<file path="src/rtl/ace_mem_pkg.sv">
// ace_mem_pkg: shared types and helpers for the Jupiter Ace memory-bus controller.
// Holds the controller state enum, the default data width and the slice helpers
// used to pull per-region base/mask/wait-state fields out of flattened parameters.
package ace_mem_pkg;

  localparam int ACE_DATA_W = 8;

  typedef enum logic [2:0] {
    ST_IDLE,
    ST_CONTEND,
    ST_WAIT,
    ST_ACCESS,
    ST_DATA,
    ST_HOLD
  } ace_state_t;

  // Bit offset of field idx inside a flattened vector of width-bit fields.
  function automatic int field_lsb(input int idx, input int width);
    return idx * width;
  endfunction

  // Width of a region index; never zero so a single region still gets a port.
  function automatic int sel_width(input int n);
    return (n > 1) ? $clog2(n) : 1;
  endfunction

endpackage

</file>
<file path="src/rtl/ace_region_decode.sv">
// ace_region_decode: compares the CPU address against every region's base/mask
// pair and priority-encodes the result, lowest region index winning.
module ace_region_decode
  import ace_mem_pkg::*;
#(
  parameter int                     NREG     = 6,
  parameter int                     ADDR_W   = 16,
  parameter int                     SEL_W    = sel_width(NREG),
  parameter logic [NREG*ADDR_W-1:0] REG_BASE = {NREG*ADDR_W{1'b0}},
  parameter logic [NREG*ADDR_W-1:0] REG_MASK = {NREG*ADDR_W{1'b1}}
) (
  input  logic [ADDR_W-1:0] cpu_addr,
  output logic [SEL_W-1:0]  sel,
  output logic              hit_any
);

  logic [NREG-1:0] hit_vec;

  // Per-region hit: masked address equals the region base.
  always_comb begin
    hit_vec = '0;
    for (int i = 0; i < NREG; i++) begin
      hit_vec[i] = ((cpu_addr & REG_MASK[field_lsb(i, ADDR_W) +: ADDR_W])
                    == REG_BASE[field_lsb(i, ADDR_W) +: ADDR_W]);
    end
  end

  // Priority encoder: scan from the top so the lowest hitting index is left last.
  always_comb begin
    sel     = '0;
    hit_any = 1'b0;
    for (int i = NREG - 1; i >= 0; i--) begin
      if (hit_vec[i]) begin
        sel     = SEL_W'(i);
        hit_any = 1'b1;
      end
    end
  end

endmodule

</file>
<file path="src/rtl/ace_mem_ctrl.sv">
// ace_mem_ctrl: Z80-side memory-bus controller for the Jupiter Ace.
// Decodes the CPU address into one of NREG regions, sequences per-region wait
// states, pulses a one-cycle chip enable and registers the RAM read data back.
// Build option: define ACE_MEM_CONTEND_EN to enable the video-contention stall
// (CONTEND state, video_busy input and REG_CONTEND flags); without it the
// controller ignores video_busy entirely.
module ace_mem_ctrl
  import ace_mem_pkg::*;
#(
  parameter int                     NREG        = 6,
  parameter int                     ADDR_W      = 16,
  parameter int                     DATA_W      = ACE_DATA_W,
  parameter int                     WS_W        = 3,
  parameter logic [NREG*ADDR_W-1:0] REG_BASE    = {NREG*ADDR_W{1'b0}},
  parameter logic [NREG*ADDR_W-1:0] REG_MASK    = {NREG*ADDR_W{1'b1}},
  parameter logic [NREG*WS_W-1:0]   REG_WS      = {NREG*WS_W{1'b0}},
  parameter logic [NREG-1:0]        REG_CONTEND = {NREG{1'b0}}
) (
  input  logic                   clk,
  input  logic                   reset,
  input  logic [ADDR_W-1:0]      cpu_addr,
  input  logic                   mreq_n,
  input  logic                   wr_n,
  input  logic [DATA_W-1:0]      cpu_dout,
  output logic [DATA_W-1:0]      cpu_din,
  output logic                   data_oe,
  output logic                   wait_n,
  output logic [NREG-1:0]        region_ce,
  output logic                   region_we,
  input  logic [NREG*DATA_W-1:0] region_dout,
  input  logic                   video_busy,
  input  logic [DATA_W-1:0]      default_data
);

  localparam int SEL_W = sel_width(NREG);

  ace_state_t       state, next_state;
  logic [SEL_W-1:0] hit_sel, sel_q, sel_d;
  logic             hit_any;
  logic [WS_W-1:0]  ws_cnt, ws_d;
  logic             wr_q, wr_d;
  logic [DATA_W-1:0] din_d;
  logic             oe_d;
  logic             we_d;
  logic [NREG-1:0]  ce_d;
  logic             unused_bits;

  ace_region_decode #(
    .NREG     (NREG),
    .ADDR_W   (ADDR_W),
    .SEL_W    (SEL_W),
    .REG_BASE (REG_BASE),
    .REG_MASK (REG_MASK)
  ) u_decode (
    .cpu_addr (cpu_addr),
    .sel      (hit_sel),
    .hit_any  (hit_any)
  );

  // Write data goes from the CPU bus straight to the RAMs, so it is not used here.
`ifdef ACE_MEM_CONTEND_EN
  assign unused_bits = &{1'b0, cpu_dout};
`else
  assign unused_bits = &{1'b0, cpu_dout, video_busy, REG_CONTEND};
`endif

  // State register.
  always_ff @(posedge clk) begin
    if (reset) state <= ST_IDLE;
    else       state <= next_state;
  end

  // Next-state logic plus the next value of every registered output.
  always_comb begin
    next_state = state;
    sel_d      = sel_q;
    ws_d       = ws_cnt;
    wr_d       = wr_q;
    din_d      = cpu_din;
    oe_d       = data_oe;
    ce_d       = '0;
    we_d       = 1'b0;
    case (state)
      ST_IDLE: begin
        if (!mreq_n) begin
          if (!hit_any) begin
            next_state = ST_HOLD;
            din_d      = default_data;
            oe_d       = 1'b0;
          end else begin
            sel_d      = hit_sel;
            ws_d       = REG_WS[field_lsb(int'(hit_sel), WS_W) +: WS_W];
            next_state = (ws_d != '0) ? ST_WAIT : ST_ACCESS;
`ifdef ACE_MEM_CONTEND_EN
            if (REG_CONTEND[hit_sel] && video_busy) next_state = ST_CONTEND;
`endif
          end
        end
      end
`ifdef ACE_MEM_CONTEND_EN
      ST_CONTEND: begin
        if (mreq_n) begin
          next_state = ST_IDLE;
          ws_d       = '0;
        end else if (!video_busy) begin
          next_state = (ws_cnt != '0) ? ST_WAIT : ST_ACCESS;
        end
      end
`endif
      ST_WAIT: begin
        if (mreq_n) begin
          next_state = ST_IDLE;
          ws_d       = '0;
        end else begin
          ws_d = ws_cnt - WS_W'(1);
          if (ws_cnt <= WS_W'(1)) next_state = ST_ACCESS;
        end
      end
      ST_ACCESS: next_state = ST_DATA;
      ST_DATA: begin
        din_d      = region_dout[field_lsb(int'(sel_q), DATA_W) +: DATA_W];
        oe_d       = !wr_q;
        next_state = ST_HOLD;
      end
      ST_HOLD: begin
        if (mreq_n) begin
          next_state = ST_IDLE;
          oe_d       = 1'b0;
        end
      end
      default: next_state = ST_IDLE;
    endcase
    if (next_state == ST_ACCESS) begin
      ce_d[sel_d] = 1'b1;
      we_d        = !wr_n;
      wr_d        = !wr_n;
    end
  end

  // Datapath and output registers; wait_n tracks the stall states directly.
  always_ff @(posedge clk) begin
    if (reset) begin
      sel_q     <= '0;
      ws_cnt    <= '0;
      wr_q      <= 1'b0;
      cpu_din   <= '0;
      data_oe   <= 1'b0;
      wait_n    <= 1'b1;
      region_ce <= '0;
      region_we <= 1'b0;
    end else begin
      sel_q     <= sel_d;
      ws_cnt    <= ws_d;
      wr_q      <= wr_d;
      cpu_din   <= din_d;
      data_oe   <= oe_d;
      wait_n    <= !((next_state == ST_CONTEND) || (next_state == ST_WAIT));
      region_ce <= ce_d;
      region_we <= we_d;
    end
  end

endmodule

</file>
<file path="config.mk">
export PLATFORM = ihp-sg13g2
export DESIGN_NAME = ace_mem_ctrl
export DESIGN_NICKNAME = d
export VERILOG_FILES = /design/src/rtl/ace_mem_pkg.sv /design/src/rtl/ace_region_decode.sv /design/src/rtl/ace_mem_ctrl.sv
export SDC_FILE = /design/constraint.sdc
export NUM_CORES = 1
export LEC_CHECK = 0
export BUFFER_PORTS_ARGS = -buffer_cell sg13g2_buf_2
export CAP_MARGIN = 20
export CORE_MARGIN = 25
export CORE_UTILIZATION = 51
export DETAILED_ROUTE_END_ITERATION = 8
export PLACE_DENSITY = 0.87
export SYNTH_ARGS = -nofsm -noshare
export SYNTH_HDL_FRONTEND = slang
export SYNTH_SLANG_ARGS = --single-unit
</file>
<file path="constraint.sdc">
create_clock -name clk -period 2.3 [get_ports clk]
set_input_delay 0.345 -clock clk [delete_from_list [all_inputs] [get_ports clk]]
set_output_delay 0.345 -clock clk [all_outputs]
set_load 0.01 [all_outputs]
</file>
<file path="ihp-sg13g2_excerpts/config.mk">
# From ihp-sg13g2/config.mk (excerpt)
# The design's config.mk overrides what is set with ?=.
export DONT_USE_CELLS += \
sg13g2_lgcp_1 \
sg13g2_sighold \
sg13g2_slgcp_1 \
sg13g2_dfrbp_2
export IO_PLACER_V ?= Metal2
export IO_PLACER_H ?= Metal3
export MIN_ROUTING_LAYER    ?= Metal2
export MAX_ROUTING_LAYER    ?= Metal5
</file>
<file path="ihp-sg13g2_excerpts/tech.lef">
# From ihp-sg13g2/lef/sg13g2_tech.lef (excerpt)
LAYER Metal2
  TYPE ROUTING ;
  DIRECTION VERTICAL ;
  PITCH 0.48 ;
  WIDTH 0.20 ;
END Metal2
LAYER Metal3
  TYPE ROUTING ;
  DIRECTION HORIZONTAL ;
  PITCH 0.42 ;
  WIDTH 0.20 ;
END Metal3
LAYER Metal4
  TYPE ROUTING ;
  DIRECTION VERTICAL ;
  PITCH 0.48 ;
  WIDTH 0.20 ;
END Metal4
LAYER Metal5
  TYPE ROUTING ;
  DIRECTION HORIZONTAL ;
  PITCH 0.42 ;
  WIDTH 0.20 ;
END Metal5
# From ihp-sg13g2/lef/sg13g2_stdcell.lef (excerpt)
SITE CoreSite
  CLASS CORE ;
  SIZE 0.48 BY 3.78 ;
END CoreSite
</file>
<file path="ihp-sg13g2_excerpts/setRC.tcl">
# From ihp-sg13g2/setRC.tcl (excerpt)
# kohm/um and pF/um, for estimates until the routed wires are extracted.
set_layer_rc -layer Metal2 -resistance 2.53519E-03 -capacitance 1.69121E-04
set_layer_rc -layer Metal3 -resistance 1.54329E-03 -capacitance 1.82832E-04
set_layer_rc -layer Metal4 -resistance 6.31424E-04 -capacitance 1.66454E-04
set_layer_rc -layer Metal5 -resistance 6.84051E-04 -capacitance 8.57431E-05
set_wire_rc -signal -resistance 2.07259E-03 -capacitance 1.73072E-04
set_wire_rc -clock -resistance 2.48603E-03 -capacitance 1.44812E-04
</file>
<file path="ihp-sg13g2_excerpts/cells.lib">
/* An excerpt, not the whole library; the values are those that the flow read. It holds, for a
   selection of cell families, the type with the most instances after synthesis of run 1. Some cells
   of the worst setup path after synthesis of run 1 are included. Some of that path's arcs have
   their delay table, with only the index points near the path's slews and loads. Of an arc's
   conditions, only those that set its delay on the path are kept. The other tables are samples, cut
   to their first index points. Other cells, attributes and tables are omitted. */
/* ihp-sg13g2/lib/sg13g2_stdcell_typ_1p20V_25C.lib */
library (sg13g2_stdcell_typ_1p20V_25C) {
  delay_model : table_lookup;
  capacitive_load_unit (1,pf);
  leakage_power_unit : "1pW";
  time_unit : "1ns";
  voltage_unit : "1V";
  nom_temperature : 25;
  nom_voltage : 1.2;
  operating_conditions (sg13g2_stdcell_typ_1p20V_25C) {
    process : 1;
    temperature : 25;
    voltage : 1.2;
  }
  power_lut_template (POWER_7x7ds1) {
    variable_1 : input_transition_time;
    variable_2 : total_output_net_capacitance;
  }
  lu_table_template (TIMING_DELAY_7x7ds1) {
    variable_1 : input_net_transition;
    variable_2 : total_output_net_capacitance;
  }
  power_lut_template (passive_POWER_7x1ds1) {
    variable_1 : input_transition_time;
  }
  cell (sg13g2_and2_1) {
    area : 9.072;
    pin (X) {
      direction : "output";
      function : "(A*B)";
      timing () {
        related_pin : "B";
        timing_sense : positive_unate;
        timing_type : combinational;
        cell_rise (TIMING_DELAY_7x7ds1) {
          index_1 ("0.0186, 0.0966");
          index_2 ("0.001, 0.0234, 0.039");
          values ( \
            "0.0708644, 0.139707, 0.183297", \
            "0.101782, 0.171414, 0.21506" \
          );
        }
      }
    }
    pin (A) {
      direction : "input";
      capacitance : 0.00254256;
      rise_capacitance : 0.00254437;
      fall_capacitance : 0.00254074;
    }
    pin (B) {
      direction : "input";
      capacitance : 0.00253612;
      rise_capacitance : 0.0025895;
      fall_capacitance : 0.00248274;
    }
  }
  cell (sg13g2_buf_8) {
    area : 23.5872;
    pin (X) {
      direction : "output";
      function : "A";
      timing () {
        related_pin : "A";
        timing_sense : positive_unate;
        timing_type : combinational;
        cell_rise (TIMING_DELAY_7x7ds1) {
          index_1 ("0.0186, 0.0966, 0.174");
          index_2 ("0.001, 0.1872");
          values ( \
            "0.0558704, 0.128711", \
            "0.0936785, 0.167695", \
            "0.118276, 0.194256" \
          );
        }
      }
    }
    pin (A) {
      direction : "input";
      capacitance : 0.00856578;
      rise_capacitance : 0.00870885;
      fall_capacitance : 0.00842272;
    }
  }
  cell (sg13g2_dfrbpq_1) {
    area : 48.9888;
    cell_leakage_power : 510.516;
    pin (Q) {
      direction : "output";
      function : "IQ";
    }
    pin (CLK) {
      direction : "input";
      capacitance : 0.00276968;
      rise_capacitance : 0.00296935;
      fall_capacitance : 0.00253673;
      internal_power () {
        rise_power (passive_POWER_7x1ds1) {
          index_1 ("0.0186, 0.0966, 0.174");
          values ( \
            "0.0110468, 0.0106605, 0.0106869" \
          );
        }
      }
    }
    pin (D) {
      direction : "input";
      capacitance : 0.00141962;
      rise_capacitance : 0.00140953;
      fall_capacitance : 0.00142972;
    }
    pin (RESET_B) {
      direction : "input";
      capacitance : 0.00508666;
      rise_capacitance : 0.00509659;
      fall_capacitance : 0.00507838;
    }
    ff (IQ,IQN) {
      clear : "RESET_B'";
      clocked_on : "CLK";
      next_state : "D";
    }
  }
  cell (sg13g2_nand2_2) {
    area : 10.8864;
    pin (Y) {
      direction : "output";
      function : "!(A*B)";
      timing () {
        related_pin : "A";
        timing_sense : negative_unate;
        timing_type : combinational;
        cell_fall (TIMING_DELAY_7x7ds1) {
          index_1 ("0.0186, 0.0966");
          index_2 ("0.001, 0.0468");
          values ( \
            "0.027759, 0.128487", \
            "0.0486642, 0.169885" \
          );
        }
      }
    }
    pin (A) {
      direction : "input";
      capacitance : 0.00559162;
      rise_capacitance : 0.00568422;
      fall_capacitance : 0.00549903;
    }
    pin (B) {
      direction : "input";
      capacitance : 0.00571313;
      rise_capacitance : 0.00595231;
      fall_capacitance : 0.00547395;
    }
  }
  cell (sg13g2_nand3_1) {
    area : 9.072;
    cell_leakage_power : 87.1848;
    pin (Y) {
      direction : "output";
      function : "!(A*B*C)";
      internal_power () {
        related_pin : "C";
        rise_power (POWER_7x7ds1) {
          index_1 ("0.0186, 0.0966, 0.174");
          index_2 ("0.001, 0.0234");
          values ( \
            "0.00232837, 0.00234017", \
            "0.00211818, 0.00223454", \
            "0.00217747, 0.0021787" \
          );
        }
      }
    }
    pin (A) {
      direction : "input";
      capacitance : 0.00287977;
      rise_capacitance : 0.00291574;
      fall_capacitance : 0.0028438;
    }
    pin (B) {
      direction : "input";
      capacitance : 0.00300949;
      rise_capacitance : 0.00311491;
      fall_capacitance : 0.00290407;
    }
    pin (C) {
      direction : "input";
      capacitance : 0.00297917;
      rise_capacitance : 0.00310025;
      fall_capacitance : 0.00285809;
    }
  }
  cell (sg13g2_nor2_1) {
    area : 7.2576;
    cell_leakage_power : 82.9235;
    pin (Y) {
      direction : "output";
      function : "!(A+B)";
    }
    pin (A) {
      direction : "input";
      capacitance : 0.00304068;
      rise_capacitance : 0.00301218;
      fall_capacitance : 0.00306918;
    }
    pin (B) {
      direction : "input";
      capacitance : 0.00291906;
      rise_capacitance : 0.00299277;
      fall_capacitance : 0.00284534;
    }
  }
  cell (sg13g2_nor4_2) {
    area : 21.7728;
    pin (Y) {
      direction : "output";
      function : "!(A+B+C+D)";
      timing () {
        related_pin : "A";
        timing_sense : negative_unate;
        timing_type : combinational;
        cell_rise (TIMING_DELAY_7x7ds1) {
          index_1 ("0.0186, 0.0966");
          index_2 ("0.001, 0.0468");
          values ( \
            "0.111204, 0.386114", \
            "0.13666, 0.41212" \
          );
        }
      }
    }
    pin (A) {
      direction : "input";
      capacitance : 0.00575888;
      rise_capacitance : 0.00569235;
      fall_capacitance : 0.0058254;
    }
    pin (B) {
      direction : "input";
      capacitance : 0.00571716;
      rise_capacitance : 0.00569981;
      fall_capacitance : 0.0057345;
    }
    pin (C) {
      direction : "input";
      capacitance : 0.00567206;
      rise_capacitance : 0.00570015;
      fall_capacitance : 0.00564397;
    }
    pin (D) {
      direction : "input";
      capacitance : 0.00553397;
      rise_capacitance : 0.00571868;
      fall_capacitance : 0.00534926;
    }
  }
  cell (sg13g2_o21ai_1) {
    area : 9.072;
    pin (Y) {
      direction : "output";
      function : "!((A1+A2)*B1)";
      timing () {
        related_pin : "B1";
        timing_sense : negative_unate;
        timing_type : combinational;
        when : "(!A1 * A2)";
        cell_rise (TIMING_DELAY_7x7ds1) {
          index_1 ("0.0186, 0.0966, 0.174");
          index_2 ("0.001, 0.0234, 0.039");
          values ( \
            "0.0262113, 0.103863, 0.156151", \
            "0.049992, 0.147256, 0.200681", \
            "0.0625123, 0.18345, 0.241251" \
          );
        }
      }
    }
    pin (A1) {
      direction : "input";
      capacitance : 0.00337155;
      rise_capacitance : 0.00346418;
      fall_capacitance : 0.00327892;
    }
    pin (A2) {
      direction : "input";
      capacitance : 0.0033406;
      rise_capacitance : 0.00352754;
      fall_capacitance : 0.00315366;
    }
    pin (B1) {
      direction : "input";
      capacitance : 0.00320963;
      rise_capacitance : 0.00329962;
      fall_capacitance : 0.00311964;
    }
  }
}
</file>
# Yosys cells after proc, flatten, opt, wreduce, memory -nomap -nowiden
# Cells that the tools add are included.
[op_classes]
addsub = 1
n_mul = 0
div_mod_pow = 0
order_cmp = 3
eq_ne = 11
shifts = 1
muxes = 23
n_bitwise = 1
n_reduce_logical = 14
[op_table]
columns = ["cell", "count"]
rows = [
  ["$shiftx A48 B7 Y8", 1],
  ["$mux W3", 11],
  ["$logic_not A16 Y1", 1],
  ["$mux W8", 2],
  ["$pmux W8 S2", 1],
  ["$pmux W3 S5", 1],
  ["$eq A3 B2 Y1 const B", 4],
  ["$ne A2 B2 Y1 const B", 4],
  ["$eq A3 B3 Y1 const B", 2],
  ["$pmux W3 S2", 1],
  ["$reduce_and A3 Y1", 2],
  ["$mux W1", 5],
  ["$lt A3 B4 Y1 const B", 1],
  ["$reduce_and A4 Y1", 1],
  ["$reduce_bool A2 Y1", 2],
  ["$demux W1 S3", 1],
  ["$eq A3 B1 Y1 const B", 1],
  ["$ge A3 B1 Y1 const B", 1],
  ["$le A3 B1 Y1 const B", 1],
  ["$logic_not A1 Y1", 3],
  ["$logic_not A3 Y1", 1],
  ["$pmux W1 S3", 1],
  ["$reduce_bool A3 Y1", 1],
  ["$sub A3 B1 Y3 const B", 1],
  ["other kinds (4)", 4],
]
[totals]
register_bits = 27
latch_bits = 0
ramBits = 0
romBits = 0
input_bits = 85
output_inout_bits = 17
word_cells = 63
mem_count = 0

# Logic depth before layout (Yosys ltp)
# Gate-level depths: netlist of run 1.
[depth]
word_depth = 9
ltp_mapped = 7
mapped_depth_nobuf = 5

# Cells and area by module
# A second synthesis of run 1 with hierarchy kept.
[unflattened]
hier_cells = 187
area_unflattened_um2 = 3189.7
[by_module_without_submodules]
columns = ["module", "instances", "cells_per_inst", "area_each_um2", "seq_area_each_um2"]
rows = [
  ["ace_mem_ctrl", 1, 178, 3069.9, 1322.7],
  ["ace_region_decode", 1, 9, 119.8, 0.0],
]

# Worst setup path before layout of run 1
# Ideal clock, no wire load.
[synth_timing]
path_kind = "input to register"
start = "input port cpu_addr[10]"
end = "register region_ce[0]"
setup_ns = 0.116
arrival_time_ns = 1.004
required_ns = 2.184
path_slack_ns = 1.180
cell_stages = 6
path_buffers = 1
path_cell_list = "nor4_2 -> and4_2 -> buf_8 -> nand2_2 -> o21ai_1 -> and2_1"
[synth_between]
elab_chain_cells = 9
word_cells_on_any_way = 16
cone_classes = "order compare: 2; eq/ne: 1; mux: 9; bitwise: 1; reduce/logical: 3"
[synth_rtl]
columns = ["item", "line_no", "text"]
rows = [
  ["start: declaration", "ace_mem_ctrl.sv:21", "input logic [ADDR_W-1:0] cpu_addr,"],
  ["$logic_not A16 Y1 *", "ace_region_decode.sv:23", "hit_vec[i] = ((cpu_addr & REG_MASK[field_lsb(i, ADDR_W) +: ADDR_W])"],
  ["$mux W1 *", "ace_region_decode.sv:33", "if (hit_vec[i]) begin"],
  ["$mux W3", "ace_mem_ctrl.sv:86", "if (!hit_any) begin"],
  ["$mux W3", "ace_mem_ctrl.sv:85", "if (!mreq_n) begin"],
  ["$mux W3", "ace_mem_ctrl.sv:83", "case (state)"],
  ["$lt A3 B4 Y1 (implied by the code) / $ge A3 B1 Y1 (equally long branches)", "ace_mem_ctrl.sv:134", "ce_d[sel_d] = 1'b1;"],
  ["$logic_and A1 B1 Y1 (implied by the code)", "ace_mem_ctrl.sv:134", ""],
  ["$mux W1 (implied by the code)", "ace_mem_ctrl.sv:134", ""],
  ["$demux W1 S3", "ace_mem_ctrl.sv:134", ""],
  ["end signal: assignment", "ace_mem_ctrl.sv:149", "region_ce <= '0;"],
  ["end signal: assignment", "ace_mem_ctrl.sv:158", "region_ce <= ce_d;"],
  ["end: declaration", "ace_mem_ctrl.sv:28", "output logic [NREG-1:0] region_ce,"],
]
# Every way passes the cells marked *; elsewhere a longest branch is shown, timed or not.
# A chain may end at the register's enable or synchronous reset.

# Final worst setup path of run 1
[layout_timing]
start = "register sel_q[0]"
end = "register cpu_din[3]"
[layout_between]
elab_chain_cells = 2
[layout_rtl]
columns = ["item", "line_no", "text"]
rows = [
  ["start: declaration", "ace_mem_ctrl.sv:38", "logic [SEL_W-1:0] hit_sel, sel_q, sel_d;"],
  ["start signal: assignment", "ace_mem_ctrl.sv:152", "sel_q <= sel_d;"],
  ["$shiftx A48 B7 Y8", "ace_mem_ctrl.sv:121", "din_d = region_dout[field_lsb(int'(sel_q), DATA_W) +: DATA_W];"],
  ["$pmux W8 S2", "ace_mem_ctrl.sv:83", ""],
  ["end signal: assignment", "ace_mem_ctrl.sv:155", "cpu_din <= din_d;"],
  ["end: declaration", "ace_mem_ctrl.sv:25", "output logic [DATA_W-1:0] cpu_din,"],
]
# No other way between the ends.

# Cells and area after synthesis of run 1, for the excerpt's cell types
[synth_cells_by_type]
columns = ["cell", "count", "total_area_um2"]
rows = [
  ["dfrbpq_1", 27, 1322.7],
  ["nor2_1", 19, 137.9],
  ["nand3_1", 17, 154.2],
  ["o21ai_1", 14, 127.0],
  ["and2_1", 5, 45.4],
  ["nor4_2", 4, 87.1],
  ["buf_8", 3, 70.8],
  ["nand2_2", 1, 10.9],
  ["other types (22)", 97, 1215.3],
  ["total", 187, 3171.2],
]

# Slew, load and delay along the worst setup path after synthesis of run 1
# Ideal clock, no wire load.
[synth_launch]
path_kind = "input to register"
input_arrival_ns = 0.3450
[synth_path_arcs]
columns = ["cell", "arc", "edges", "input_slew_ns", "fanout", "load_pF", "arc_delay_ns", "out_arrival_ns"]
rows = [
  ["nor4_2", "A -> Y", "fall -> rise", 0.0000, 2, 0.0057, 0.1332, 0.4782],
  ["and4_2", "D -> X", "rise -> rise", 0.1094, 4, 0.0178, 0.2366, 0.7148],
  ["buf_8", "A -> X", "rise -> rise", 0.0714, 10, 0.0369, 0.0957, 0.8104],
  ["nand2_2", "A -> Y", "rise -> fall", 0.0339, 3, 0.0120, 0.0571, 0.8675],
  ["o21ai_1", "B1 -> Y", "fall -> rise", 0.0596, 1, 0.0026, 0.0450, 0.9125],
  ["and2_1", "B -> X", "rise -> rise", 0.0666, 1, 0.0014, 0.0912, 1.0036],
]
[synth_path_end]
arrival_time_ns = 1.0036
required_ns = 2.1837
path_slack_ns = 1.1800

==> out/summary.log, run 1 <==
[run_status] status finished clean
[finish] most common cell after layout, fill and taps aside sg13g2_buf_2
[logic_synthesis] mean instance size in the synthesized netlist 17.0 sq um
[logic_synthesis] largest area contributor in the netlist sg13g2_dfrbpq_1
[clocking] clock sinks 27
[logic_synthesis] ys flop type sg13g2_dfrbpq_1
[floorplan] die area 16600 sq um
[power] leak pwr 125 nW
[floorplan] area of the core 5910 sq um
[route] post-route Metal2 wirelength 4330 um
[finish] post-route cell area 4230 sq um
[timing] number of pins with negative max-slew slack in the final report 0
[clocking] clock network latency to the later pin of the worst-skew pair 0.19 ns
[logic_synthesis] sequential cell area fraction in the yosys report 41.7%
[floorplan] tap cell count 0
[finish] relative area change from synthesis to final layout 33.3%
[critical_path] CP max stage cell sg13g2_dfrbpq_1
[floorplan] number of standard-cell rows in the floorplan 20
[place] placed wire-length estimate after detailed placement 6810 um
[route] length of routed Metal3 wiring 3440 um
[finish] top library cells by usage in the layout, fill and taps aside sg13g2_buf_2 (92), sg13g2_dfrbpq_1 (27), sg13g2_tiehi (27)
[logic_synthesis] warnings from Yosys 1
[route] Residual DRC 0
[route] Routed WL 7870 um
[critical_path] data arrival time of the worst path 1.42 ns
[power] maximum resistive drop on vdd 2.17 mV
[critical_path] slowest cell delay on critical path 0.34 ns
[clocking] Post CTS Setup Buffer Count 0
[critical_path] worst endpoint required time 2.37 ns
[global_routing] vias in the first global route 1752
[clocking] Resized cells post-CTS 0
[floorplan] number of top-level design ports 102
[place] placement-stage cell area 4150 sq um
[clocking] TritonCTS clock tree built
[critical_path] crit start category flop
[run] maximum capacitance violations 0
[critical_path] CP endpoint kind flop
[timing] final period utilization 58.7%
[clocking] TritonCTS buffer count 5
[critical_path] category of the critical setup timing path reg -> reg
[place] number of buffers added on ports 92
[logic_synthesis] number of unique standard cell types used by synthesis 30
[timing] final-layout setup total negative slack 0 ns
[finish] final standard cell utilization of the core 71.5%
[route] post-detailed-route via-to-cell ratio 5.26
[timing] final count of negative-setup-slack endpoints 0
[route] Metal4 wire len 103 um
[global_routing] number of antenna violations at the first check in global routing 0
[timing] final critical delay including setup and external delays 1.35 ns
[route] number of search-and-repair iterations in the first detailed-routing pass 4
[logic_synthesis] total of flip-flops plus latches after synthesis 27
[logic_synthesis] Post-Syn Area 3170 sq um
[global_routing] total global-route track usage 6.63%
[global_routing] first-pass GRT wire length 11800 um
[critical_path] cell breakdown of the critical path buf_1, mux4_1, nand2b_1, nand3_1, a22oi_1, nor2_1
[timing] final count of hold timing violations 0
[clocking] hold_buf cts 0
[clocking] Max Buffers Root-to-Sink 2
[finish] proportion of layout cells with a drive suffix above 1 35.1%
[timing] hold slack 0.271 ns
[logic_synthesis] Synth Instances 187
[critical_path] slack of the worst reg-to-reg path 0.95 ns
[clocking] Root Driver sg13g2_buf_4
[floorplan] starting density of the core 53.6%
[timing] maximum operating frequency 740 MHz
[hold_path] class of the most critical hold timing path in -> reg
[finish] antenna diode count 0
[route] via count 1646
[floorplan] vertical die dimension 129 um
[clocking] deepest level of the CTS H-tree 2
[timing] clock tree skew after final layout 0.00676 ns
[finish] net total in the final layout 399
[critical_path] largest fanout on the critical path 8
[route] drt initial violations 114
[global_routing] maximum number of pins on one net before global-route repair 9
[place] last weighted congestion value of the routability-driven placer 0.602
[logic_synthesis] top cells by area, synth sg13g2_dfrbpq_1 (42%), sg13g2_mux4_1 (9.6%), sg13g2_nand3_1 (4.9%)
[route] antenna-violating nets left 0
[logic_synthesis] proportion of netlist area held by the largest area contributor 41.7%
[power] P per Cell Area 230 nW/um^2
[floorplan] die outline width 129 um
[timing] pins over their fanout limit 0
[timing] tightest slew margin relative to the limit 89.3%
[global_routing] final global-route overflow total 0
[route] wire per inst 25.1 um
[timing] slew at the pin closest to its max-slew limit 0.268 ns
[timing] setup repair after global routing missed its margin false
[clocking] CTS clock-pin slew for the worst setup and hold paths 0.05 ns
[cell type report]
cell class / count / area (sq um)
multi-input cells: 144 / 1680
clock buffers: 5 / 72.6
flip-flops and latches: 27 / 1320
inverters: 4 / 21.8
fillers: 312 / 1690
repair buffers: 105 / 929
clock inverters: 1 / 5.44
tie cells: 27 / 196
[metrics by stage]
step                      instances  power, mW  setup WS, ns
after floorplan                 213      0.736          1.18
after global placement          307      0.800         0.920
after detailed placement        307      0.805         0.897
after CTS                       313      0.978         0.943
after global routing            313       1.01         0.853
final                           313      0.973         0.950
[routing by layer]
metal / share of wire [%] / up-vias / GRT usage [%]
Metal5: 0 / - / 0
Metal4: 1.3 / 0 / 0
Metal3: 44 / 26 / 10.6
Metal2: 55 / 693 / 16.6
Metal1: - / 927 / -
[worst paths after layout]
kind / start / end / cells past startpoint
hold reg to reg: wr_q / wr_q / 2
setup / recovery: sel_q[0] / cpu_din[3] / 6
hold / removal: wr_n / region_we / 2
setup reg to reg: sel_q[0] / cpu_din[3] / 6
[worst max-delay path: cells and delay by family (launching register included)]
family | cells | cell delay, ns
and+or+nand+nor | 3 | 0.20
DFF | 1 | 0.34
AOI/OAI and AO/OA | 1 | 0.10
muxes | 1 | 0.29
buffers and inverters | 1 | 0.30
[flip-flops by register name (all words and copies together), names as in the netlist]
signal and count:
region_ce 6, region_we 1, wr_q 1, wait_n 1
ws_cnt 3, state 3, sel_q 3, data_oe 1
cpu_din 8
[cells in the mapped netlist (all sizes together), types with 4 or more instances]
cell    instances
a21oi          10
a22oi          10
and2            5
buf            11
dfrbpq         27
inv             4
mux2            8
mux4            8
nand2          16
nand2b         15
nand3          17
nor2           21
nor4            7
o21ai          14
[where the power goes]
group	internal [mW]	switching (mW)	total (mW)
Clock	0.0816	0.0926	0.174
Combinational	0.0713	0.0643	0.136
Sequential	0.654	0.00956	0.663
Total	0.807	0.167	0.973
[cells by family (layout without fill, tap and decap cells)]
kind of cell / count (synthesis) / in the layout / synth area share [%]
mux: 16 / 16 / 14.2
compound gates: 34 / 34 / 10.6
other cells: 1 / 27 / 0.229
flops: 27 / 27 / 41.7
simple gates: 94 / 94 / 28.1
buf+inv: 15 / 115 / 5.09
(Power assumes the default switching activity.)
==> run 2: changes to the inputs <==
--- a/config.mk
+++ b/config.mk
@@ -8,9 +8,9 @@
 export BUFFER_PORTS_ARGS = -buffer_cell sg13g2_buf_2
 export CAP_MARGIN = 20
 export CORE_MARGIN = 25
-export CORE_UTILIZATION = 51
+export CORE_UTILIZATION = 47
 export DETAILED_ROUTE_END_ITERATION = 8
-export PLACE_DENSITY = 0.87
+export PLACE_DENSITY = 0.81
 export SYNTH_ARGS = -nofsm -noshare
 export SYNTH_HDL_FRONTEND = slang
 export SYNTH_SLANG_ARGS = --single-unit
==> constraint.sdc (replaced) <==
create_clock -name clk -period 1.3 [get_ports clk]
set_input_delay 0.195 -clock clk [delete_from_list [all_inputs] [get_ports clk]]
set_output_delay 0.195 -clock clk [all_outputs]
set_load 0.01 [all_outputs]
==> run 2 against run 1 <==
  * Clock skew shrank 0.00057 ns
  * Die area grew 5.2%
  * Global-route usage shrank 0.44 points
  * First-iteration DRC count grew 15%
  * Wire length grew 2.8%
  * Maximum frequency grew 19%
  * Count of clock-buffer cells in the layout is the same
  * Critical path depth is the same
  * Cell count is the same
  * Clock power grew 79%
  * Critical path type unchanged
  * Critical endpoint is now cpu_din[4]
  * Largest cell class unchanged
  * Largest power group unchanged
==> out/summary.log, run 2 (same netlist as run 1, synthesis figures left out) <==
[power] maximum resistive drop on vdd 3.23 mV [+49%]
[critical_path] CP max stage cell sg13g2_dfrbpq_1
[critical_path] crit start category flop
[floorplan] area of the core 6480 sq um [+9.5%]
[clocking] Root Driver sg13g2_buf_4
[route] Residual DRC 0 [unchanged]
[critical_path] worst endpoint required time 1.38 ns [-0.99 ns]
[critical_path] number of buffer and inverter stages on the critical path 1 [unchanged]
[clocking] clock sinks 27 [unchanged]
[power] internal power 1.43 mW [+77%]
[route] antenna-violating nets left 0 [unchanged]
[run] maximum capacitance violations 0 [unchanged]
[global_routing] number of antenna violations at the first check in global routing 0 [unchanged]
[finish] top register by number of flip-flops cpu_din
[critical_path] crit path from sel_q[0]
[critical_path] slowest cell delay on critical path 0.32 ns [-0.02 ns]
[floorplan] die area 17500 sq um [+5.2%]
[route] wire per inst 25.9 um [+2.8%]
[route] Routed WL 8090 um [+2.8%]
[clocking] hold_buf cts 0 [unchanged]
[critical_path] category of the critical setup timing path reg -> reg
[global_routing] final global-route overflow total 0 [unchanged]
[timing] slew at the pin closest to its max-slew limit 0.225 ns [-0.0430 ns]
[route] post-route Metal2 wirelength 4100 um [-5.4%]
[timing] clock tree skew after final layout 0.00618 ns [-0.000574 ns]
[hold_path] launch point of the worst hold path wr_n
[global_routing] total global-route track usage 6.19% [-0.44 points]
[timing] pins over their fanout limit 0 [unchanged]
[floorplan] tap cell count 0 [unchanged]
[clocking] TritonCTS clock tree built
[route] via count 1707 [+3.7%]
[place] placement-stage cell area 4190 sq um [+1.0%]
[finish] most common cell after layout, fill and taps aside sg13g2_buf_2
[critical_path] cell breakdown of the critical path buf_8, mux4_1, nand2b_1, nand3_1, a22oi_1, nor2_1
[finish] largest registers cpu_din x8, region_ce x6
[power] power dissipated by switching net loads 293 uW [+76%]
[power] leak pwr 161 nW [+29%]
[timing] final-layout setup total negative slack 0 ns [unchanged]
[place] placed wire-length estimate after detailed placement 6980 um [+2.6%]
[clocking] deepest level of the CTS H-tree 2 [unchanged]
[floorplan] die outline width 132 um [+2.5%]
[power] Flop pwr share 68.1% [about the same]
[floorplan] vertical die dimension 132 um [+2.5%]
[floorplan] number of top-level design ports 102 [unchanged]
[place] last weighted congestion value of the routability-driven placer 0.595 [-1.0%]
[global_routing] vias in the first global route 1751 [-0.057%]
[global_routing] maximum number of pins on one net before global-route repair 9 [unchanged]
[finish] final standard cell utilization of the core 65.9% [-5.6 points]
[hold_path] class of the most critical hold timing path in -> reg
[timing] final count of negative-setup-slack endpoints 0 [unchanged]
[critical_path] worst reg2reg path startpoint sel_q[0]
[timing] number of pins with negative max-slew slack in the final report 0 [unchanged]
[clocking] clock network latency to the later pin of the worst-skew pair 0.20 ns [about the same]
[finish] net total in the final layout 399 [unchanged]
[critical_path] largest fanout on the critical path 8 [unchanged]
[run_status] status finished clean
[power] clock network fraction of total power 18.1% [+0.2 points]
[finish] relative area change from synthesis to final layout 34.6%
[route] Metal4 wire len 185 um [+80%]
[place] number of buffers added on ports 92 [unchanged]
[clocking] CTS clock-pin slew for the worst setup and hold paths 0.05 ns [about the same]
[route] drt initial violations 131 [+15%]
[finish] proportion of layout cells with a drive suffix above 1 36.4% [+1.3 points]
[global_routing] first-pass GRT wire length 11800 um [about the same]
[critical_path] largest delay contributor family on the critical path flip-flops
[timing] final critical delay including setup and external delays 1.13 ns [-0.218 ns]
[critical_path] CP endpoint kind flop
[floorplan] number of standard-cell rows in the floorplan 21 [+5.0%]
[timing] setup repair after global routing missed its margin false
[power] Sw Ratio 17.0% [-0.062 points]
[power] P per Cell Area 403 nW/um^2 [+75%]
[power] combinational share of power 13.8% [about the same]
[timing] tightest slew margin relative to the limit 91.0% [+1.7 points]
[route] length of routed Metal3 wiring 3810 um [+11%]
[clocking] Max Buffers Root-to-Sink 2 [unchanged]
[route] number of search-and-repair iterations in the first detailed-routing pass 4 [unchanged]
[route] post-detailed-route via-to-cell ratio 5.45 [+3.7%]
[floorplan] starting density of the core 49.0% [-4.7 points]
[timing] maximum operating frequency 883 MHz [+19%]
[clocking] Resized cells post-CTS 0 [unchanged]
[finish] top library cells by usage in the layout, fill and taps aside sg13g2_buf_2 (93), sg13g2_dfrbpq_1 (27), sg13g2_tiehi (27)
[clocking] Post CTS Setup Buffer Count 0 [unchanged]
[finish] post-route cell area 4270 sq um [+0.99%]
[finish] antenna diode count 0 [unchanged]
[timing] final period utilization 87.1% [+28 points]
[finish] number of flip-flops in the largest register 8 [unchanged]
[timing] final count of hold timing violations 0 [unchanged]
[critical_path] data arrival time of the worst path 1.21 ns [-0.21 ns]
[clocking] TritonCTS buffer count 5 [unchanged]
==> run 2: changes by cell type in the layout (fill, tap and decap cells not counted) <==
cell | previous run | this run
sg13g2_buf_8 | 0 | 2
sg13g2_buf_1 | 13 | 9
sg13g2_buf_2 | 92 | 93
sg13g2_buf_4 | 5 | 6
==> run 2: worst paths after layout <==
path	end	slack (ns)	cells past startpoint
worst max-delay path	cpu_din[4]	0.17	6
worst min-delay path	region_we	0.11	2
worst min register to register	cpu_din[6]	0.31	2
worst max register to register	cpu_din[4]	0.17	6
==> run 2: final cells by class <==
class | instances | area (sq um)
Clock inverter | 1 | 5.44
Sequential cell | 27 | 1320
Tie cell | 27 | 196
Timing Repair Buffer | 105 | 971
Clock buffer | 5 | 72.6
Inverter | 4 | 21.8
Multi-Input combinational cell | 144 | 1680
Fill cell | 337 | 2210
==> run 2: metrics by stage <==
step           power, mW  cells  setup WS [ns]  hold slack, ns
3_5_place_dp        1.42    307          0.112           0.299
3_3_place_gp        1.42    307          0.136           0.291
6_report            1.72    313          0.167           0.115
5_1_grt             1.79    313         0.0964           0.105
2_1_floorplan       1.30    213          0.330           0.254
4_1_cts             1.73    313          0.171           0.110
==> run 2: power by group through the flow <==
| stage | clock network (mW) | logic, mW | registers (mW) |
|---|---|---|---|
| finish | 0.312 | 0.237 | 1.17 |
| global route | 0.354 | 0.263 | 1.17 |
| CTS | 0.323 | 0.237 | 1.17 |
| detailed placement | 0 | 0.236 | 1.19 |
| global placement | 0 | 0.230 | 1.19 |
| floorplan | 0 | 0.112 | 1.19 |
==> run 2: layer usage <==
metal / part of all wire [%] / GRT usage, %
Metal5: 0.012 / 0
Metal4: 2.3 / 0
Metal3: 47 / 10.6
Metal2: 51 / 14.6
==> run 3: changes to the inputs <==
==> constraint.sdc (replaced) <==
create_clock -name clk -period 1.2 [get_ports clk]
set_input_delay 0.18 -clock clk [delete_from_list [all_inputs] [get_ports clk]]
set_output_delay 0.18 -clock clk [all_outputs]
set_load 0.01 [all_outputs]
==> run 3 against run 2 <==
  * Register-to-register slack worse by 0.03 ns
  * Critical path depth unchanged
  * Global-route usage up 0.23 points
  * Count of clock-buffer cells in the layout unchanged
  * Sequential share of layout area down 0.089 points
  * Cell count up 0.32%
  * Non-clock buffer count up 1
  * Maximum frequency up 7.0%
  * Sequential power up 9%
  * Power up 9.0%
  * Clock power up 11%
  * Final area up 0.43%
==> out/summary.log, run 3 (same netlist as run 1, synthesis figures left out) <==
[route] drt initial violations 85 [-35%]
[clocking] TritonCTS buffer count 5 [unchanged]
[route] number of search-and-repair iterations in the first detailed-routing pass 4 [unchanged]
[place] number of buffers added on ports 92 [unchanged]
[place] placed wire-length estimate after detailed placement 7190 um [+2.9%]
[critical_path] largest fanout on the critical path 8 [unchanged]
[finish] net total in the final layout 400 [+0.25%]
[global_routing] global routing usage on Metal3 10.6% [unchanged]
[clocking] clock network latency to the later pin of the worst-skew pair 0.20 ns [about the same]
[global_routing] maximum number of pins on one net before global-route repair 9 [unchanged]
[global_routing] total global-route track usage 6.42% [+0.23 points]
[finish] antenna diode count 0 [unchanged]
[timing] clock tree skew after final layout 0.00734 ns [+0.00116 ns]
[global_routing] vias in the first global route 1754 [+0.17%]
[critical_path] CP endpoint kind flop
[route] Routed WL 8260 um [+2.0%]
[power] internal power 1.55 mW [+8.4%]
[critical_path] Register-to-Register Path Depth 6 [unchanged]
[global_routing] Metal4 track demand over resource in global routing 0.0787% [+0.079 points]
[critical_path] worst endpoint required time 1.29 ns [-0.09 ns]
[critical_path] cell breakdown of the critical path buf_1, mux4_1, nand2b_1, nand3_1, a22oi_1, nor2_1
[clocking] Max Buffers Root-to-Sink 2 [unchanged]
[power] Flop pwr share 67.7% [-0.4 points]
[critical_path] data arrival time of the worst path 1.15 ns [-0.06 ns]
[critical_path] crit path from sel_q[0]
[global_routing] number of antenna violations at the first check in global routing 0 [unchanged]
[global_routing] Metal2 global-route usage 15.6% [+0.97 points]
[clocking] Root Driver sg13g2_buf_4
[floorplan] tap cell count 0 [unchanged]
[floorplan] die area 17500 sq um [unchanged]
[timing] number of pins with negative max-slew slack in the final report 0 [unchanged]
[floorplan] die outline width 132 um [unchanged]
[timing] setup repair after global routing missed its margin false
[timing] final count of hold timing violations 0 [unchanged]
[timing] tightest slew margin relative to the limit 92.1% [+1.1 points]
[critical_path] slowest cell delay on critical path 0.26 ns [-0.06 ns]
[finish] top register by number of flip-flops cpu_din
[power] power dissipated by switching net loads 329 uW [+12%]
[floorplan] number of top-level design ports 102 [unchanged]
[power] combinational share of power 13.9% [about the same]
[floorplan] area of the core 6480 sq um [unchanged]
[timing] final-layout setup total negative slack 0 ns [unchanged]
[finish] most common cell after layout, fill and taps aside sg13g2_buf_2
[timing] maximum operating frequency 945 MHz [+7.0%]
[timing] slew at the pin closest to its max-slew limit 0.198 ns [-0.0274 ns]
[critical_path] CP max stage cell sg13g2_dfrbpq_2
[critical_path] slack of the worst reg-to-reg path 0.14 ns [-0.03 ns]
[route] via count 1694 [-0.76%]
[finish] largest registers cpu_din x8, region_ce x6
[critical_path] crit start category flop
[timing] pins over their fanout limit 0 [unchanged]
[power] leak pwr 157 nW [-2.6%]
[critical_path] Setup crit end cpu_din[7]
[finish] top library cells by usage in the layout, fill and taps aside sg13g2_buf_2 (93), sg13g2_tiehi (27), sg13g2_dfrbpq_1 (26)
[finish] proportion of layout cells with a drive suffix above 1 36.6% [+0.20 points]
[place] last weighted congestion value of the routability-driven placer 0.594 [-0.27%]
[route] antenna-violating nets left 0 [unchanged]
[run] maximum capacitance violations 0 [unchanged]
[timing] final period utilization 88.2% [+1.1 points]
[hold_path] Worst Hold Path Cells 2 [unchanged]
[clocking] TritonCTS clock tree built
[power] clock network fraction of total power 18.4% [+0.3 points]
[route] post-detailed-route via-to-cell ratio 5.39 [-1.1%]
[power] Sw Ratio 17.6% [+0.51 points]
[global_routing] global-route layer with the greatest usage Metal2
[critical_path] category of the critical setup timing path reg -> reg
[route] wire per inst 26.3 um [+1.7%]
[route] Residual DRC 0 [unchanged]
[timing] final count of negative-setup-slack endpoints 0 [unchanged]
[clocking] Post CTS Setup Buffer Count 0 [unchanged]
[clocking] clock sinks 27 [unchanged]
[finish] relative area change from synthesis to final layout 35.2%
[floorplan] number of standard-cell rows in the floorplan 21 [unchanged]
[finish] number of flip-flops in the largest register 8 [unchanged]
[timing] hold slack 0.0987 ns [-0.0163 ns]
[critical_path] worst reg2reg path startpoint sel_q[0]
[clocking] CTS clock-pin slew for the worst setup and hold paths 0.05 ns [about the same]
[run_status] status finished clean
[power] maximum resistive drop on vdd 3.78 mV [+17%]
[timing] final critical delay including setup and external delays 1.06 ns [-0.0743 ns]
[global_routing] first-pass GRT wire length 12200 um [+3.2%]
[hold_path] class of the most critical hold timing path in -> reg
[floorplan] vertical die dimension 132 um [unchanged]
[floorplan] starting density of the core 49.0% [unchanged]
[critical_path] endpoint of the worst register-to-register path cpu_din[7]
[power] P per Cell Area 438 nW/um^2 [+8.6%]
[clocking] deepest level of the CTS H-tree 2 [unchanged]
[global_routing] final global-route overflow total 0 [unchanged]
==> run 3: power groups by stage <==
stage | logic, mW | registers (mW) | clock network [mW]
floorplan | 0.122 | 1.29 | 0
global placement | 0.250 | 1.29 | 0
detailed placement | 0.259 | 1.29 | 0
CTS | 0.260 | 1.27 | 0.356
global route | 0.288 | 1.27 | 0.390
finish | 0.261 | 1.27 | 0.346
==> run 3: timing repair <==
action	CTS	global route
endpoints found under the setup margin	0	1
resized for setup	0	1
hold buffers	0	0
==> run 3: how the worst min path moves through the flow <==
stage | endpoint | startpoint
2_1_floorplan | region_we | wr_n
3_3_place_gp | cpu_din[6] | cpu_din[6]
3_5_place_dp | cpu_din[6] | cpu_din[6]
4_1_cts | region_we | wr_n
5_1_grt | region_we | wr_n
6_report | region_we | wr_n
==> run 3: cell type report <==
type,count,area [sq um]
clock buffers,5,72.6
clock inverters,1,5.44
fillers,348,2190
inverters,4,21.8
multi-input cells,144,1680
flip-flops and latches,27,1320
tie cells,27,196
repair buffers,106,987
==> run 3: metal layers <==
metal	up-vias	wire, um
Metal1	928	-
Metal2	731	4300
Metal3	35	3770
Metal4	0	190
Metal5	-	0
==> run 3: worst max-delay path: cells and delay by family (launching register included) <==
family | cells | cell delay, ns
compound gates | 1 | 0.11
buf+inv | 1 | 0.13
flops | 1 | 0.26
mux | 1 | 0.24
simple gates | 3 | 0.21
==> run 3: per-stage QoR <==
stage | cell area, sq um | worst slack [ns] | util [%] | power (mW) | std cells
final | 4290 | 0.142 | 66.2 | 1.88 | 314
after global routing | 4290 | 0.0376 | 66.2 | 1.95 | 314
after CTS | 4290 | 0.0544 | 66.2 | 1.88 | 314
after detailed placement | 4210 | 0.0541 | 65.0 | 1.55 | 308
after global placement | 4210 | 0.0762 | 65.0 | 1.54 | 308
after floorplan | 3360 | 0.242 | - | 1.41 | 213
